===== config.mk =====
export PLATFORM = ihp-sg13g2
export DESIGN_NAME = frame_accumulator
export DESIGN_NICKNAME = d
export VERILOG_FILES = /design/src/rtl/frame_accumulator.sv
export SDC_FILE = /design/constraint.sdc
export NUM_CORES = 1
export LEC_CHECK = 0
export BUFFER_PORTS_ARGS = -buffer_cell sg13g2_buf_2
export CORE_MARGIN = 24
export CORE_UTILIZATION = 55
export DETAILED_ROUTE_END_ITERATION = 8
export PLACE_DENSITY = 0.82
export SYNTH_ARGS = -nofsm -noshare
export SYNTH_HDL_FRONTEND = slang
export SYNTH_SLANG_ARGS = --single-unit

===== constraint.sdc =====
create_clock -name clk -period 1.35 [get_ports clk]
set_input_delay 0.27 -clock clk [delete_from_list [all_inputs] [get_ports clk]]
set_output_delay 0.27 -clock clk [all_outputs]
set_load 0.02 [all_outputs]

===== src/rtl/frame_accumulator.sv =====
// Frame accumulator: takes exactly N samples per frame over valid/ready and
// presents their sum and maximum on an output handshake, steering an external mod-N counter.
module frame_accumulator #(
    parameter int unsigned N  = 5,
    parameter int unsigned DW = 8,
    parameter int unsigned SW = 11
) (
    input  logic          clk,
    input  logic          rst,
    input  logic          start,
    input  logic          abort,
    input  logic          in_valid,
    input  logic [DW-1:0] in_data,
    output logic          in_ready,
    output logic          cnt_en,
    output logic          cnt_clr,
    input  logic          cnt_co,
    output logic          out_valid,
    input  logic          out_ready,
    output logic [SW-1:0] out_sum,
    output logic [DW-1:0] out_max,
    output logic          busy
);

    localparam int unsigned MIN_SW = DW + $clog2(N);

    generate
        if (SW < MIN_SW) begin : g_sw_check
            $error("frame_accumulator: SW too narrow for N samples of DW bits");
        end
    endgenerate

    typedef enum logic [1:0] {
        IDLE,
        ACC,
        OUT
    } state_t;

    state_t        state_q, state_d;
    logic [SW-1:0] sum_q, sum_d;
    logic [DW-1:0] max_q, max_d;
    logic          accept;

    always_ff @(posedge clk or negedge rst) begin
        if (!rst) begin
            state_q <= IDLE;
            sum_q   <= '0;
            max_q   <= '0;
        end else begin
            state_q <= state_d;
            sum_q   <= sum_d;
            max_q   <= max_d;
        end
    end

    // Abort outranks a simultaneous beat, so it gates in_ready before acceptance.
    always_comb begin
        in_ready  = (state_q == ACC) && !abort;
        accept    = in_valid && in_ready;
        cnt_en    = accept;
        cnt_clr   = ((state_q == IDLE) && start) || ((state_q == ACC) && abort);
        out_valid = (state_q == OUT);
        busy      = (state_q != IDLE);
        out_sum   = sum_q;
        out_max   = max_q;
    end

    always_comb begin
        state_d = state_q;
        unique case (state_q)
            IDLE: if (start) state_d = ACC;
            ACC: begin
                if (abort) begin
                    state_d = IDLE;
                end else if (accept && cnt_co) begin
                    state_d = OUT;
                end
            end
            OUT: if (out_ready) state_d = IDLE;
            default: state_d = IDLE;
        endcase
    end

    always_comb begin
        sum_d = sum_q;
        max_d = max_q;
        if ((state_q == IDLE) && start) begin
            sum_d = '0;
            max_d = '0;
        end else if (accept) begin
            sum_d = sum_q + {{(SW-DW){1'b0}}, in_data};
            if (in_data > max_q) begin
                max_d = in_data;
            end
        end
    end

endmodule


==> run_results.csv <==
group,metric,value,unit
routing,antenna_left,0,
cells_and_area,regArea,1040,um2
timing,worst_slew_margin_rel,90.8,%
clocking,clock_path_buffers,2,
synthesis,syn-num-nets,203,
critical_path,start_kind,"register",
timing,max_freq,0.783,GHz
critical_path,path_max_fanout,7,
clocking,cts_buffers,5,
place,dpl.hpwl,5060,um
routing,via_per_inst,6.07,
routing,first_iter_violations,94,
routing,vias,1596,
power_and_ir_drop,power.total,1.84,mW
critical_path,path_class,"reg -> reg",
critical_path,critPathTopFamily,"simple AND/OR/NAND/NOR gates",
timing,fin_hold_ws,0.260,ns
timing,drv_fanout,0,
clocking,clockRootBuffer,"buf_4",
die,num_rows,17,
synthesis,avgSynthCellArea,14.3,um2
cells_and_area,final_cell_mix,"buf_2, buf_1, nand2_1",
routing,drtPass1Iterations,4,
cells_and_area,n_fill_cell,205,
critical_path,required,1.44,ns
power_and_ir_drop,irDropWorstVdd,12100,uV
cells_and_area,layout-drive-gt1-share,23.2,%
global_route,grt_pass1_vias,1513,
power_and_ir_drop,p_leak,89.9,nW
die,die_y,118,um
die,initial_utilization,60.1,%
die,pin_count,39,
die,tap_cells,0,
timing,setup_viol,0,
critical_path,end_kind,"register",
routing,drc_errors,0,
synthesis,yosysWarnings,1,
routing,wl_per_cell,24.4,um
place,gp_congestion,0.522,
cells_and_area,multi_input_comb_area,1550,um2
synthesis,ys_types,33,
clocking,htreeDepth,2,
routing,routed_wirelength,6430,um
synthesis,syn_inst,188,
synthesis,ys.flop_type,"dfrbpq_1",
timing,finClkSkew,0.00577,ns
clocking,clkTransAtPathRegs,0.05,ns
timing,fin_crit_sh,94.6,%
critical_path,slowest_delay,0.27,ns
global_route,grt_max_degree,9,
timing,hold_viol,0,
cells_and_area,nets,277,
die,dieWidth,118,um
clocking,cts_tree,"done",
critical_path,cpMaxStageDelayCell,"or4_2",
die,coreArea,4470,um2
global_route,antenna_found_initial,0,
global_route,grt_overflow,0,
synthesis,ys_ff_latch,21,
hold_path,hp-class,"in -> reg",
global_route,grt_pass1_wl,10100,um
timing,rsz0062_at_grt,"true",
status,outcome,"finished clean",
clocking,numClockSinks,21,
timing,final.min_clock_period,1.28,ns
clocking,clock_latency,0.20,ns
global_route,grtUsageTotal,6.46,%
place,portBuffers,38,
power_and_ir_drop,p_per_area,545,nW/um2
timing,slew_violations,0,
critical_path,critPathArrivalTime,1.36,ns
cells_and_area,synthToLayoutAreaGrowth,25.6,%
synthesis,synth_seq_area_share,38.3,%
run,maxCapViolations,0,
cells_and_area,diodes,0,
timing,tightest_slew,0.232,ns
critical_path,path_cells,"a22oi_1, o21ai_1, nand3b_1, buf_4, a21oi_1, or4_2, nand3_1, mux2_1",
synthesis,netlist_area,2690,um2
critical_path,path_buf_inv,1,
cells_and_area,layout_commonest_cell,"buf_2",
die,die-area,13900,um2
logic make-up after synthesis:
group	share of synthesized area (%)
simple gates	30.5
xor+xnor	4.86
mux	6.75
compound gates	15.2
flops	38.3
buf+inv	4.39
where the power goes:
part / internal, mW / switching, mW
logic: 0.228 / 0.279
clock network: 0.144 / 0.161
registers: 0.963 / 0.0671
total: 1.33 / 0.507
Yosys cell counts, types with 9 or more instances:
| cell | n | share of area (%) |
|---|---|---|
| nand2_1 | 24 | 6.5 |
| dfrbpq_1 | 21 | 38 |
| a21oi_1 | 17 | 5.7 |
| o21ai_1 | 14 | 4.7 |
| nor2_1 | 13 | 3.5 |
| inv_1 | 11 | 2.2 |
| and2_1 | 10 | 3.4 |
| mux2_1 | 10 | 6.7 |
| nand2b_1 | 9 | 3.0 |
| nand3_1 | 9 | 3.0 |
registers in the layout, indices dropped and copies added, names as in the netlist:
signal / count
out_sum: 11
out_max: 8
state_q: 2
tightest hold or removal path, stage by stage:
cell	delay, ns
buf_2	0.06
nand3_1	0.04
nand2_1	0.04
routing by layer:
| metal | wire (um) | track usage, % | vias to the layer above |
|---|---|---|---|
| Metal1 | - | - | 809 |
| Metal2 | 3390 | 17.9 | 717 |
| Metal3 | 2630 | 8.97 | 70 |
| Metal4 | 414 | 0.101 | 0 |
| Metal5 | 0 | 0 | - |
final timing paths:
| path | start | to | slack [ns] | cells after the start |
|---|---|---|---|---|
| setup reg to reg | out_sum[1] | out_sum[10] | 0.07 | 8 |
| hold reg to reg | out_sum[2] | out_sum[2] | 0.32 | 1 |
| hold / removal | cnt_co | state_q[1] | 0.26 | 3 |
| max in group asynchronous | rst | state_q[1] | 0.73 | 2 |
| setup / recovery | out_sum[1] | out_sum[10] | 0.07 | 8 |
| min in group asynchronous | rst | out_sum[4] | 0.32 | 1 |
layout make-up:
class	instances	share of cell area, %
Clock inverter	3	0.484
Sequential cell	21	30.7
Clock buffer	5	2.15
Inverter	12	2.10
Multi-Input combinational cell	151	45.9
Timing Repair Buffer	71	18.6
repair_timing:
action	in CTS	in global routing
hold buffers	0	0
resized for setup	0	9
pin swaps	1	8
endpoints found under the setup margin	2	15
setup buffers	1	6
through the flow:
step	worst slack, ns	area, um2	setup TNS (ns)	std cells	util [%]
after detailed placement	-0.0323	3190	-0.232	249	71.3
after global routing	-0.0167	3380	-0.0346	263	75.5
after global placement	0.00285	3190	0	249	71.3
final	0.0732	3380	0	263	75.5
after floorplan	0.0896	2690	0	188	-
after CTS	0.0145	3290	0	258	73.6
Note: power is estimated with default switching activity, not from simulation.
